**config.mk**
```make
export PLATFORM = ihp-sg13g2
export DESIGN_NAME = sensor_packet_framer
export DESIGN_NICKNAME = d
export VERILOG_FILES = /design/src/rtl/iot_sensor_pkg.sv /design/src/rtl/packet_checksum.sv /design/src/rtl/sensor_packet_framer.sv
export SDC_FILE = /design/constraint.sdc
export NUM_CORES = 1
export LEC_CHECK = 0
export BUFFER_PORTS_ARGS = -buffer_cell sg13g2_buf_2
export CAP_MARGIN = 15
export CORE_ASPECT_RATIO = 1.4
export CORE_MARGIN = 20
export CORE_UTILIZATION = 54
export DETAILED_ROUTE_END_ITERATION = 8
export PLACE_DENSITY_LB_ADDON = 0.3
export SLEW_MARGIN = 20
export SYNTH_ARGS = -nofsm -noshare
export SYNTH_HDL_FRONTEND = slang
export SYNTH_SLANG_ARGS = --single-unit
```
**constraint.sdc**
```tcl
create_clock -name clk -period 1.8 [get_ports clk]
set_input_delay 0.18 -clock clk [delete_from_list [all_inputs] [get_ports clk]]
set_output_delay 0.18 -clock clk [all_outputs]
set_load 0.02 [all_outputs]
```
**src/rtl/iot_sensor_pkg.sv**
```systemverilog
// iot_sensor_pkg: shared sensor frame types, delimiters and framer state encoding.
//   sensor_type_e    2-bit sensor identifier
//   sensor_packet_t  9-byte frame, byte 0 in the most significant position
//   framer_state_e   framer FSM states
//   packet_byte()    selects byte 0..8 of a frame
package iot_sensor_pkg;

    typedef enum logic [1:0] {
        SENSOR_TEMP,
        SENSOR_HUMID,
        SENSOR_PRESS,
        SENSOR_LIGHT
    } sensor_type_e;

    localparam logic [7:0] PACKET_START_DELIM = 8'h7E;
    localparam logic [7:0] PACKET_END_DELIM   = 8'h7E;
    localparam logic [7:0] PACKET_LENGTH      = 8'h08;
    localparam int         PACKET_BYTES       = 9;

    typedef struct packed {
        logic [7:0]  start_delim;
        logic [7:0]  id_byte;
        logic [7:0]  length;
        logic [15:0] timestamp;
        logic [15:0] data;
        logic [7:0]  checksum;
        logic [7:0]  end_delim;
    } sensor_packet_t;

    typedef enum logic {
        FR_IDLE,
        FR_SEND
    } framer_state_e;

    // Byte 0 is the first field of the packed struct, i.e. the top byte.
    function automatic logic [7:0] packet_byte(input sensor_packet_t p, input logic [3:0] idx);
        logic [PACKET_BYTES-1:0][7:0] b;
        b = p;
        return b[4'(PACKET_BYTES-1) - idx];
    endfunction

endpackage

```
**src/rtl/packet_checksum.sv**
```systemverilog
// packet_checksum: combinational checksum over frame bytes 1..6.
//   bytes_i  six payload bytes (order irrelevant)
//   cksum_o  XOR of the bytes by default; with IOT_PKT_CKSUM_SUM_EN defined,
//            the two's complement of their 8-bit sum
module packet_checksum (
    input  logic [5:0][7:0] bytes_i,
    output logic [7:0]      cksum_o
);

    always_comb begin
        cksum_o = '0;
        for (int i = 0; i < 6; i++)
`ifdef IOT_PKT_CKSUM_SUM_EN
            cksum_o = cksum_o + bytes_i[i];
        cksum_o = -cksum_o;
`else
            cksum_o = cksum_o ^ bytes_i[i];
`endif
    end

endmodule

```
**src/rtl/sensor_packet_framer.sv**
```systemverilog
// sensor_packet_framer: formats one sensor sample into a 9-byte frame and streams it byte by byte.
//   clk, rst                 clock, asynchronous active-high reset
//   in_valid/in_ready        sample handshake; in_sensor_id, in_timestamp, in_data sample fields
//   out_valid/out_ready      byte handshake; out_byte with out_sof (byte 0) and out_eof (byte 8)
//   busy                     frame in progress
//   frames_sent              completed frames, wraps at 2^CNT_WIDTH
// Checksum mode selected by IOT_PKT_CKSUM_SUM_EN inside packet_checksum.
module sensor_packet_framer
    import iot_sensor_pkg::*;
#(
    parameter int CNT_WIDTH = 16
) (
    input  logic                 clk,
    input  logic                 rst,
    input  logic                 in_valid,
    output logic                 in_ready,
    input  logic [1:0]           in_sensor_id,
    input  logic [15:0]          in_timestamp,
    input  logic [15:0]          in_data,
    output logic                 out_valid,
    input  logic                 out_ready,
    output logic [7:0]           out_byte,
    output logic                 out_sof,
    output logic                 out_eof,
    output logic                 busy,
    output logic [CNT_WIDTH-1:0] frames_sent
);

    framer_state_e        state_q;
    logic [3:0]           idx_q;
    logic [3:0]           idx_d;
    sensor_packet_t       frame_q;
    logic [7:0]           out_byte_q;
    logic                 sof_q;
    logic                 eof_q;
    logic [CNT_WIDTH-1:0] cnt_q;
    logic [7:0]           cksum;

    assign idx_d = idx_q + 4'd1;

    packet_checksum u_cksum (
        .bytes_i ({frame_q.id_byte, frame_q.length, frame_q.timestamp, frame_q.data}),
        .cksum_o (cksum)
    );

    always_ff @(posedge clk or posedge rst) begin
        if (rst) begin
            state_q    <= FR_IDLE;
            idx_q      <= '0;
            frame_q    <= '0;
            out_byte_q <= '0;
            sof_q      <= 1'b0;
            eof_q      <= 1'b0;
            cnt_q      <= '0;
        end else if (state_q == FR_IDLE) begin
            if (in_valid) begin
                frame_q    <= '{start_delim: PACKET_START_DELIM,
                                id_byte:     {in_sensor_id, 6'b0},
                                length:      PACKET_LENGTH,
                                timestamp:   in_timestamp,
                                data:        in_data,
                                checksum:    8'h00,
                                end_delim:   PACKET_END_DELIM};
                idx_q      <= '0;
                out_byte_q <= PACKET_START_DELIM;
                sof_q      <= 1'b1;
                eof_q      <= 1'b0;
                state_q    <= FR_SEND;
            end
        end else begin
            // Checksum is captured while byte 0 is on the bus, long before byte 7 is fetched.
            if (idx_q == 4'd0)
                frame_q.checksum <= cksum;
            if (out_ready) begin
                if (idx_q == 4'd8) begin
                    cnt_q   <= cnt_q + CNT_WIDTH'(1);
                    eof_q   <= 1'b0;
                    state_q <= FR_IDLE;
                end else begin
                    idx_q      <= idx_d;
                    out_byte_q <= packet_byte(frame_q, idx_d);
                    sof_q      <= 1'b0;
                    eof_q      <= (idx_d == 4'd8);
                end
            end
        end
    end

    assign busy        = (state_q == FR_SEND);
    assign out_valid   = busy;
    assign in_ready    = !busy;
    assign out_byte    = out_byte_q;
    assign out_sof     = sof_q;
    assign out_eof     = eof_q;
    assign frames_sent = cnt_q;

endmodule

```
**ihp-sg13g2_excerpts/config.mk**
```make
# Some lines of ihp-sg13g2/config.mk
# The design's config.mk overrides what is set with ?=.
export DONT_USE_CELLS += \
sg13g2_lgcp_1 \
sg13g2_sighold \
sg13g2_slgcp_1 \
sg13g2_dfrbp_2
export IO_PLACER_V ?= Metal2
export IO_PLACER_H ?= Metal3
export CORE_MARGIN ?= 17.5
export PLACE_DENSITY ?= 0.65
export MIN_ROUTING_LAYER    ?= Metal2
export MAX_ROUTING_LAYER    ?= Metal5
```
**ihp-sg13g2_excerpts/tech.lef**
```lef
# Some lines of ihp-sg13g2/lef/sg13g2_tech.lef
LAYER Metal2
  TYPE ROUTING ;
  DIRECTION VERTICAL ;
  PITCH 0.48 ;
  WIDTH 0.20 ;
END Metal2
LAYER Metal3
  TYPE ROUTING ;
  DIRECTION HORIZONTAL ;
  PITCH 0.42 ;
  WIDTH 0.20 ;
END Metal3
LAYER Metal4
  TYPE ROUTING ;
  DIRECTION VERTICAL ;
  PITCH 0.48 ;
  WIDTH 0.20 ;
END Metal4
LAYER Metal5
  TYPE ROUTING ;
  DIRECTION HORIZONTAL ;
  PITCH 0.42 ;
  WIDTH 0.20 ;
END Metal5
# Some lines of ihp-sg13g2/lef/sg13g2_stdcell.lef
SITE CoreSite
  CLASS CORE ;
  SIZE 0.48 BY 3.78 ;
END CoreSite
```
**ihp-sg13g2_excerpts/setRC.tcl**
```tcl
# Some lines of ihp-sg13g2/setRC.tcl
# Resistance in kohm and capacitance in pF, per um of wire. Final timing uses extracted values instead.
set_layer_rc -layer Metal2 -resistance 2.53519E-03 -capacitance 1.69121E-04
set_layer_rc -layer Metal3 -resistance 1.54329E-03 -capacitance 1.82832E-04
set_layer_rc -layer Metal4 -resistance 6.31424E-04 -capacitance 1.66454E-04
set_layer_rc -layer Metal5 -resistance 6.84051E-04 -capacitance 8.57431E-05
set_wire_rc -signal -resistance 2.07259E-03 -capacitance 1.73072E-04
set_wire_rc -clock -resistance 2.48603E-03 -capacitance 1.44812E-04
```
**ihp-sg13g2_excerpts/cells.lib**
```liberty
/* An excerpt, not the whole library; the values are those that the flow read. It holds, for a
   selection of cell families, the type with the most total area after synthesis (run 1). Some cells
   of the worst setup path after synthesis (run 1) are included. Delay tables are given for some
   arcs of that path, cut to the rows and columns near its slews and loads. Where several tables fit
   an arc's edges, the slowest sets its delay; tables that set no delay on this path are left out.
   Further tables are examples, with their first few index points only. Other cells, attributes and
   tables are omitted. */
/* ihp-sg13g2/lib/sg13g2_stdcell_typ_1p20V_25C.lib */
library (sg13g2_stdcell_typ_1p20V_25C) {
  delay_model : table_lookup;
  capacitive_load_unit (1,pf);
  leakage_power_unit : "1pW";
  time_unit : "1ns";
  voltage_unit : "1V";
  nom_temperature : 25;
  nom_voltage : 1.2;
  operating_conditions (sg13g2_stdcell_typ_1p20V_25C) {
    process : 1;
    temperature : 25;
    voltage : 1.2;
  }
  lu_table_template (TIMING_DELAY_7x7ds1) {
    variable_1 : input_net_transition;
    variable_2 : total_output_net_capacitance;
  }
  power_lut_template (passive_POWER_7x1ds1) {
    variable_1 : input_transition_time;
  }
  cell (sg13g2_and4_1) {
    area : 14.5152;
    pin (X) {
      direction : "output";
      function : "(A*B*C*D)";
      max_capacitance : 0.3;
      timing () {
        related_pin : "C";
        timing_sense : positive_unate;
        timing_type : combinational;
        cell_rise (TIMING_DELAY_7x7ds1) {
          index_1 ("0.0186, 0.0966");
          index_2 ("0.001, 0.0234");
          values ( \
            "0.135677, 0.218892", \
            "0.163985, 0.247489" \
          );
        }
      }
    }
    pin (A) {
      direction : "input";
      capacitance : 0.00236977;
    }
    pin (B) {
      direction : "input";
      capacitance : 0.00249579;
    }
    pin (C) {
      direction : "input";
      capacitance : 0.00249119;
    }
    pin (D) {
      direction : "input";
      capacitance : 0.00249915;
    }
  }
  cell (sg13g2_buf_8) {
    area : 23.5872;
    pin (X) {
      direction : "output";
      function : "A";
      max_capacitance : 2.4;
      timing () {
        related_pin : "A";
        timing_sense : positive_unate;
        timing_type : combinational;
        cell_rise (TIMING_DELAY_7x7ds1) {
          index_1 ("0.0966, 0.174");
          index_2 ("0.001, 0.1872, 0.312");
          values ( \
            "0.0936785, 0.167695, 0.211413", \
            "0.118276, 0.194256, 0.23788" \
          );
        }
      }
    }
    pin (A) {
      direction : "input";
      capacitance : 0.00856578;
    }
  }
  cell (sg13g2_dfrbpq_1) {
    area : 48.9888;
    cell_leakage_power : 510.516;
    pin (Q) {
      direction : "output";
      function : "IQ";
      max_capacitance : 0.3;
    }
    pin (CLK) {
      direction : "input";
      capacitance : 0.00276968;
      internal_power () {
        rise_power (passive_POWER_7x1ds1) {
          index_1 ("0.0186, 0.0966");
          values ( \
            "0.0110468, 0.0106605" \
          );
        }
      }
    }
    pin (D) {
      direction : "input";
      capacitance : 0.00141962;
    }
    pin (RESET_B) {
      direction : "input";
      capacitance : 0.00508666;
    }
    ff (IQ,IQN) {
      clear : "RESET_B'";
      clocked_on : "CLK";
      next_state : "D";
    }
  }
  cell (sg13g2_mux2_1) {
    area : 18.144;
    cell_leakage_power : 246.339;
    pin (X) {
      direction : "output";
      function : "(!S*A0)+(S*A1)";
      max_capacitance : 0.3;
    }
    pin (A0) {
      direction : "input";
      capacitance : 0.00278055;
    }
    pin (A1) {
      direction : "input";
      capacitance : 0.00288461;
    }
    pin (S) {
      direction : "input";
      capacitance : 0.00505031;
    }
  }
  cell (sg13g2_nand4_1) {
    area : 10.8864;
    pin (Y) {
      direction : "output";
      function : "!(A*B*C*D)";
      max_capacitance : 0.3;
      timing () {
        related_pin : "D";
        timing_sense : negative_unate;
        timing_type : combinational;
        cell_fall (TIMING_DELAY_7x7ds1) {
          index_1 ("0.0186, 0.0966");
          index_2 ("0.001, 0.0234");
          values ( \
            "0.0829563, 0.26089", \
            "0.108794, 0.289985" \
          );
        }
      }
    }
    pin (A) {
      direction : "input";
      capacitance : 0.00287103;
    }
    pin (B) {
      direction : "input";
      capacitance : 0.00301034;
    }
    pin (C) {
      direction : "input";
      capacitance : 0.00302907;
    }
    pin (D) {
      direction : "input";
      capacitance : 0.00299934;
    }
  }
  cell (sg13g2_nor3_1) {
    area : 9.072;
    pin (Y) {
      direction : "output";
      function : "!(A+B+C)";
      max_capacitance : 0.3;
      timing () {
        related_pin : "B";
        timing_sense : negative_unate;
        timing_type : combinational;
        cell_rise (TIMING_DELAY_7x7ds1) {
          index_1 ("0.0186, 0.0966, 0.174");
          index_2 ("0.001, 0.0234, 0.039");
          values ( \
            "0.0713288, 0.270165, 0.406929", \
            "0.0964829, 0.298894, 0.436026", \
            "0.112423, 0.325133, 0.462346" \
          );
        }
      }
    }
    pin (A) {
      direction : "input";
      capacitance : 0.00301098;
    }
    pin (B) {
      direction : "input";
      capacitance : 0.00302226;
    }
    pin (C) {
      direction : "input";
      capacitance : 0.00289876;
    }
  }
  cell (sg13g2_xnor2_1) {
    area : 14.5152;
    cell_leakage_power : 194.767;
    pin (Y) {
      direction : "output";
      function : "!(A^B)";
      max_capacitance : 0.3;
      timing () {
        related_pin : "B";
        timing_sense : positive_unate;
        timing_type : combinational;
        when : "A";
        cell_rise (TIMING_DELAY_7x7ds1) {
          index_1 ("0.0186, 0.0966, 0.174");
          index_2 ("0.001, 0.0234, 0.039");
          values ( \
            "0.0680719, 0.134896, 0.177704", \
            "0.100331, 0.168662, 0.211868", \
            "0.121679, 0.190904, 0.234317" \
          );
        }
      }
    }
    pin (A) {
      direction : "input";
      capacitance : 0.00562179;
    }
    pin (B) {
      direction : "input";
      capacitance : 0.00508831;
    }
  }
}
```
# Cells and area after synthesis (run 1), for the excerpt's cell types
[synth_cell_usage]
columns = ["cell", "n", "area_um2"]
rows = [
  ["dfrbpq_1", 74, 3625.2],
  ["mux2_1", 43, 780.2],
  ["xnor2_1", 34, 493.5],
  ["nand4_1", 6, 65.3],
  ["nor3_1", 6, 54.4],
  ["and4_1", 3, 43.5],
  ["buf_8", 1, 23.6],
  ["other types (22)", 144, 1496.4],
  ["all cells", 311, 6582.2],
]

# Worst setup path after synthesis (run 1), arc by arc
# Ideal clock, no wire load.
[synth_path_start]
kind = "register to register"
launch_clk_at_ns = 0.0000
[synth_arcs]
columns = ["cell", "pins", "edges", "input_transition_ns", "fanout", "output_load_pF", "cell_delay_ns"]
rows = [
  ["dfrbpq_1", "CLK->Q", "rise->rise", 0.0000, 3, 0.0310, 0.2336],
  ["buf_8", "A->X", "rise->rise", 0.1336, 10, 0.0289, 0.1166],
  ["and4_1", "C->X", "rise->rise", 0.0330, 2, 0.0062, 0.1603],
  ["nand4_1", "D->Y", "rise->fall", 0.0528, 4, 0.0125, 0.1863],
  ["buf_4", "A->X", "fall->fall", 0.1803, 10, 0.0369, 0.1521],
  ["nor3_1", "B->Y", "fall->rise", 0.0479, 1, 0.0051, 0.1175],
  ["xnor2_1", "B->Y", "rise->rise", 0.1326, 1, 0.0014, 0.1115],
]
[synth_path_end]
t_arrival_ns = 1.0780
t_required_ns = 1.6706
slack_ns = 0.5926

==> results of run 1 <==
==> through the flow <==
stage | power, mW | setup WS, ns
global route | 6.58 | 0.306
CTS | 6.28 | 0.406
global placement | 5.10 | 0.483
detailed placement | 5.16 | 0.426
floorplan | 4.71 | 0.124
finish | 6.25 | 0.416
==> sequential cells by signal, summed over array words and instances (netlist names) <==
register / count
out_sof: 1
frame_q: 43
out_byte: 8
frames_sent: 16
busy: 1
idx_q: 4
out_eof: 1
==> logic make-up after synthesis <==
family,count (synthesis),share of synthesized area
AND/OR/NAND/NOR,68,0.0981
XOR/XNOR,44,0.0970
flip-flops,74,0.551
multiplexers,49,0.153
buffers and inverters,38,0.0411
AO/OA/AOI/OAI,38,0.0597
==> how the worst min path moves through the flow <==
stage,endpoint,depth (start not counted),startpoint,slack [ns]
2_1_floorplan,idx_q[0],1,in_valid,0.26
3_3_place_gp,frames_sent[15],1,frames_sent[15],0.27
3_5_place_dp,frames_sent[15],1,frames_sent[15],0.27
4_1_cts,frame_q[34],2,in_timestamp[2],0.02
5_1_grt,frame_q[20],2,in_data[4],0.002
6_report,frame_q[41],2,in_timestamp[9],0.03
==> area by class of cell <==
type,count,area [µm²]
Fill cell,527,3720
Sequential cell,74,3630
Multi-Input combinational cell,199,2690
Timing Repair Buffer,112,1040
Clock buffer,17,392
Inverter,21,114
Clock inverter,6,32.7
==> power groups by stage <==
stage               registers [mW]  clock network (mW)  logic, mW
finish                        3.40                1.10       1.75
global route                  3.46                1.20       1.92
CTS                           3.41                1.13       1.74
detailed placement            3.43                   0       1.73
global placement              3.42                   0       1.68
floorplan                     3.35                   0       1.36
==> cells in the final DEF, fill, tap and decap left out, drive strengths merged, types with 9 or more instances in the layout <==
cell type and count:
a22oi 13, buf 117, dfrbpq 74, dlygate4sd3 12, inv 27, mux2 43, nand2 9, nand3 14
nor2 9, o21ai 15, xnor2 34, xor2 10
==> routing by layer <==
layer   GRT usage  up-vias  share of wire
Metal1          -     1387              -
Metal2      0.197     1127           0.56
Metal3      0.105       56           0.41
Metal4    0.00105        0          0.022
Metal5          0        -              0
==> repair_timing <==
action                                  CTS  global route
hold endpoints to repair                  1            11
endpoints found under the setup margin    0             0
gates resized for setup                   0             0
hold buffers                              1            11
==> results.yml, run 1 <==
timing:
  fin_crit_sh: 0.769
  fmax_mhz: 723
  finClkSkew_ns: 0.00483
  hold_viol: 0
  rsz0062_at_grt: "no"
  drv_fanout: 1
  tightestPinTransition_ns: 0.414
  final_max_slew_viol_count: 0
  slew_headroom: 0.835
  setup_viol: 0
  post-route-min-period_ns: 1.38
  whs_ns: 0.0315
  tns_ns: 0
cts:
  htreeDepth: 4
  cts_tree: "done"
  root_buffer: "buf_4"
  cts_sinks: 74
  clockBufferDepth: 2
  postCtsSetupRepairBufs: 0
  clk_pin_slew_ns: 0.03
  numCtsBuffers: 17
  clk_latency_ns: 0.34
critical_path:
  crit_chain: "nor2b_1 > nand4_1 > buf_1 > nor2_1 > xor2_1"
  cp.arrival_ns: 1.59
  worst-r2r-cell-count: 5
  critPathBufInv: 1
  endpoint: "frames_sent[4]"
  path_max_fanout: 8
  crit_cells: 5
  cp_top_family: "simple AND/OR/NAND/NOR gates"
  worstSetupEndpointType: "register"
  ff2ff_setup_slack_ns: 0.42
  worstReg2RegEnd: "frames_sent[4]"
  worstSetupStartpointType: "register"
  timing.rr.start: "idx_q[3]"
  max_stage_delay_ns: 0.35
  critPathRequiredTime_ns: 2.01
  crit_type: "register to register"
  cp_slowest_cell: "nand4_1"
  crit_start: "idx_q[3]"
placement:
  dpl_cell_area_um2: 7270
  dp.cells: 394
  dp_hpwl_um: 8980
  place_congestion: 0.515
  io_buffers: 66
synthesis:
  synthesis.instances: 311
  synth.top_cell.area_share: 0.551
  synth_nets: 349
  synthTopCellsByArea: "dfrbpq_1 55%, mux2_1 12%, xnor2_1 7.5%, mux4_1 3.5%, xor2_1 2.2%"
  ys.warnings.count: 1
  synth_cell_types: 29
  synth_common_cells: "74 x dfrbpq_1, 43 x mux2_1, 34 x xnor2_1"
  seq_area_frac_synth: 0.551
  yosysMostFrequentCell: "dfrbpq_1"
  synth-main-ff-cell: "dfrbpq_1"
  synth_area_um2: 6580
  yosys.area.top_type: "dfrbpq_1"
  ys_ff_latch: 74
  avgSynthCellArea_um2: 21.2
power_and_ir_drop:
  seq_power_share: 0.544
  p_int_mw: 4.71
  peakVddDrop_v: 0.00687
  leakagePower_nw: 290
  switchingPower_mw: 1.54
  switching_share: 0.246
  p_per_area_nw_per_um2: 792
  pwr-share-comb: 0.280
  clock_power_share: 0.177
global_routing:
  overflow: 0
  grt_pass1_wl_um: 17700
  grt_max_degree: 17
  grt_pass1_vias: 2628
  antenna_found_initial: 0
  track_usage: 0.0725
finish:
  antenna-diode-count: 0
  stdcell_count: 429
  final_cell_area_um2: 7890
  layout-drive-gt1-share: 0.205
  finalNetCount: 463
  area_growth_pct: 19.9
  fin_util: 0.680
floorplanning:
  die-area_um2: 22700
  boundaryPins: 67
  core-area_um2: 11600
  taps: 0
  die_w_um: 133
  die_h_um: 171
  num_rows: 33
  initial_core_util: 0.567
status:
  violations: "max-fanout violations"
  status: "finished with violations"
route:
  drtPass1Iterations: 4
  drtIter0Drc: 47
  antenna_left: 0
  metal2_length_um: 6580
  drc: 0
  wl_per_cell_um: 27.2
  wl_metal3_um: 4820
  vias_per_cell: 5.99
  wirelength_um: 11700
  dr_wl_metal4_um: 253
  vias: 2570
worst_hold_path:
  hp-class: "primary input to register"
job:
  maxCapViolations: 0
Note: power is estimated with default switching activity, not from simulation.
==> inputs of run 2 (changes only) <==
==> constraint.sdc (replaced) <==
create_clock -name clk -period 1.37 [get_ports clk]
set_input_delay 0.137 -clock clk [delete_from_list [all_inputs] [get_ports clk]]
set_output_delay 0.137 -clock clk [all_outputs]
set_load 0.02 [all_outputs]
==> run 2 against run 1 <==
- the run still ends with max-fanout violations unresolved
- largest cell class unchanged
- die area stayed put
- flip-flop and latch count unchanged
- combinational power is 38% higher
- largest power group unchanged
- via count up 4.8%
- first-iteration DRC count rose to 3.4 times the previous value
- critical path depth fell by 1
- highest routed layer is now Metal5
- register-to-register slack lost 0.29 ns
- global-route usage is 0.39 points higher
- count of clock-buffer cells in the layout unchanged
- maximum frequency rose by 11%
==> results.yml, run 2 (synthesis gave the netlist of run 1 again) <==
timing:
  final_max_slew_viol_count: 0
  slew_headroom: 0.855
  fmax_mhz: 804
  setup_viol: 0
  tns_ns: 0
  hold_viol: 0
  finClkSkew_ns: 0.0104
  post-route-min-period_ns: 1.24
  rsz0062_at_grt: "no"
  fin_crit_sh: 0.908
  tightestPinTransition_ns: 0.363
  fin_ws_ns: 0.126
  drv_fanout: 1
cts:
  clk_pin_slew_ns: 0.03
  clk_latency_ns: 0.34
  root_buffer: "buf_4"
  htreeDepth: 4
  cts_sinks: 74
  numCtsBuffers: 17
  postCtsSetupRepairBufs: 0
  cts_tree: "done"
  clockBufferDepth: 2
power_and_ir_drop:
  clock_power_share: 0.175
  pwr-share-comb: 0.290
  leakagePower_nw: 270
  p_per_area_nw_per_um2: 997
  switching_share: 0.249
  peakVddDrop_v: 0.00747
  seq_power_share: 0.535
  p_int_mw: 6.25
  switchingPower_mw: 2.07
route:
  vias: 2693
  wirelength_um: 12000
  drtPass1Iterations: 4
  vias_per_cell: 5.85
  wl_per_cell_um: 26.0
  antenna_left: 0
  drtIter0Drc: 158
  drc: 0
placement:
  place_congestion: 0.512
  dp.cells: 402
  dpl_cell_area_um2: 7350
  pre_cts_ws_ns: 0.165
  dp_hpwl_um: 8980
  io_buffers: 66
finish:
  fillers: 499
  layout_commonest_cell: "dfrbpq_1"
  antenna-diode-count: 0
  finalNetCount: 494
  final_cell_area_um2: 8350
  layout-drive-gt1-share: 0.209
  stdcell_count: 460
  area_growth_pct: 26.8
  largest_reg_flops: 43
  mostFrequentLayoutCells: "74 x dfrbpq_1, 73 x buf_2, 43 x mux2_1"
  regMostFlops: "frame_q"
job:
  maxCapViolations: 0
critical_path:
  worstReg2RegEnd: "frames_sent[13]"
  crit_type: "register to register"
  cp_top_family: "simple AND/OR/NAND/NOR gates"
  crit_chain: "and4_1 > nand4_1 > nor4_1 > xor2_1"
  worstSetupStartpointType: "register"
  timing.rr.start: "frames_sent[3]"
  critPathBufInv: 0
  worst-r2r-cell-count: 4
  path_max_fanout: 6
  ff2ff_setup_slack_ns: 0.13
  max_stage_delay_ns: 0.30
  worstSetupEndpointType: "register"
  cp_slowest_cell: "nand4_1"
  cp.arrival_ns: 1.45
  critPathRequiredTime_ns: 1.57
floorplanning:
  die_h_um: 171
  die-area_um2: 22700
  die_w_um: 133
  num_rows: 33
  boundaryPins: 67
  core-area_um2: 11600
  initial_core_util: 0.567
  taps: 0
global_routing:
  track_usage: 0.0764
  gr-usage-metal4: 0.00210
  grt_pass1_wl_um: 18900
  grtUsagemetal2: 0.207
  grtUsagemetal3: 0.110
  overflow: 0
  antenna_found_initial: 0
  grt_pass1_vias: 2848
  grt_max_degree: 17
  top_usage_layer: "Metal2"
worst_hold_path:
  hp-class: "primary input to asynchronous set/reset pin"
status:
  status: "finished with violations"
  violations: "max-fanout violations"
-- run 2: changes by cell type in the layout (fill, tap and decap cells not counted), sizes merged --
cell / change
buf: +8
dlygate4sd3: +23
-- run 2: power by group through the flow --
stage          combinational, mW  sequential (mW)  clock [mW]
6_report                    2.41             4.46        1.46
5_1_grt                     2.63             4.54        1.57
4_1_cts                     2.40             4.46        1.48
3_5_place_dp                2.33             4.49           0
3_3_place_gp                2.26             4.47           0
2_1_floorplan               1.78             4.40           0
-- run 2: how the worst max path moves through the flow --
stage                              start               to  slack, ns  depth (start not counted)
after detailed placement  frames_sent[3]  frames_sent[13]       0.17                          4
after floorplan                     busy  frames_sent[12]       0.16                          6
after global routing                busy       frame_q[8]       0.02                          6
after CTS                           busy       frame_q[8]       0.15                          6
final                     frames_sent[3]  frames_sent[13]       0.13                          4
after global placement    frames_sent[4]  frames_sent[13]       0.23                          4
-- run 2: metrics by stage --
stage | utilization | total power, mW | hold WS, ns
2_1_floorplan | - | 6.18 | 0.219
3_3_place_gp | 0.633 | 6.73 | 0.268
3_5_place_dp | 0.633 | 6.81 | 0.269
4_1_cts | 0.719 | 8.35 | 0.0509
5_1_grt | 0.719 | 8.74 | 0.0369
6_report | 0.719 | 8.33 | 0.0536
-- run 2: metal layers --
layer / wire length (µm) / vias up
Metal1: - / 1450
Metal2: 6770 / 1187
Metal3: 4860 / 54
Metal4: 325 / 2
Metal5: 11 / -
-- run 2: cell type report --
cell class | count | area, µm² | area share
clock buffer | 17 | 392 | 0.0469
clock inverter | 6 | 32.7 | 0.00391
inverter | 21 | 116 | 0.0139
multi-input combinational | 199 | 2690 | 0.322
sequential | 74 | 3630 | 0.434
timing repair buffer | 143 | 1500 | 0.179
-- run 2: timing repair --
| action | 4_1_cts | 5_1_grt |
|---|---|---|
| hold endpoints to repair | 35 | 0 |
| hold buffers | 35 | 0 |
| gates resized for setup | 0 | 0 |
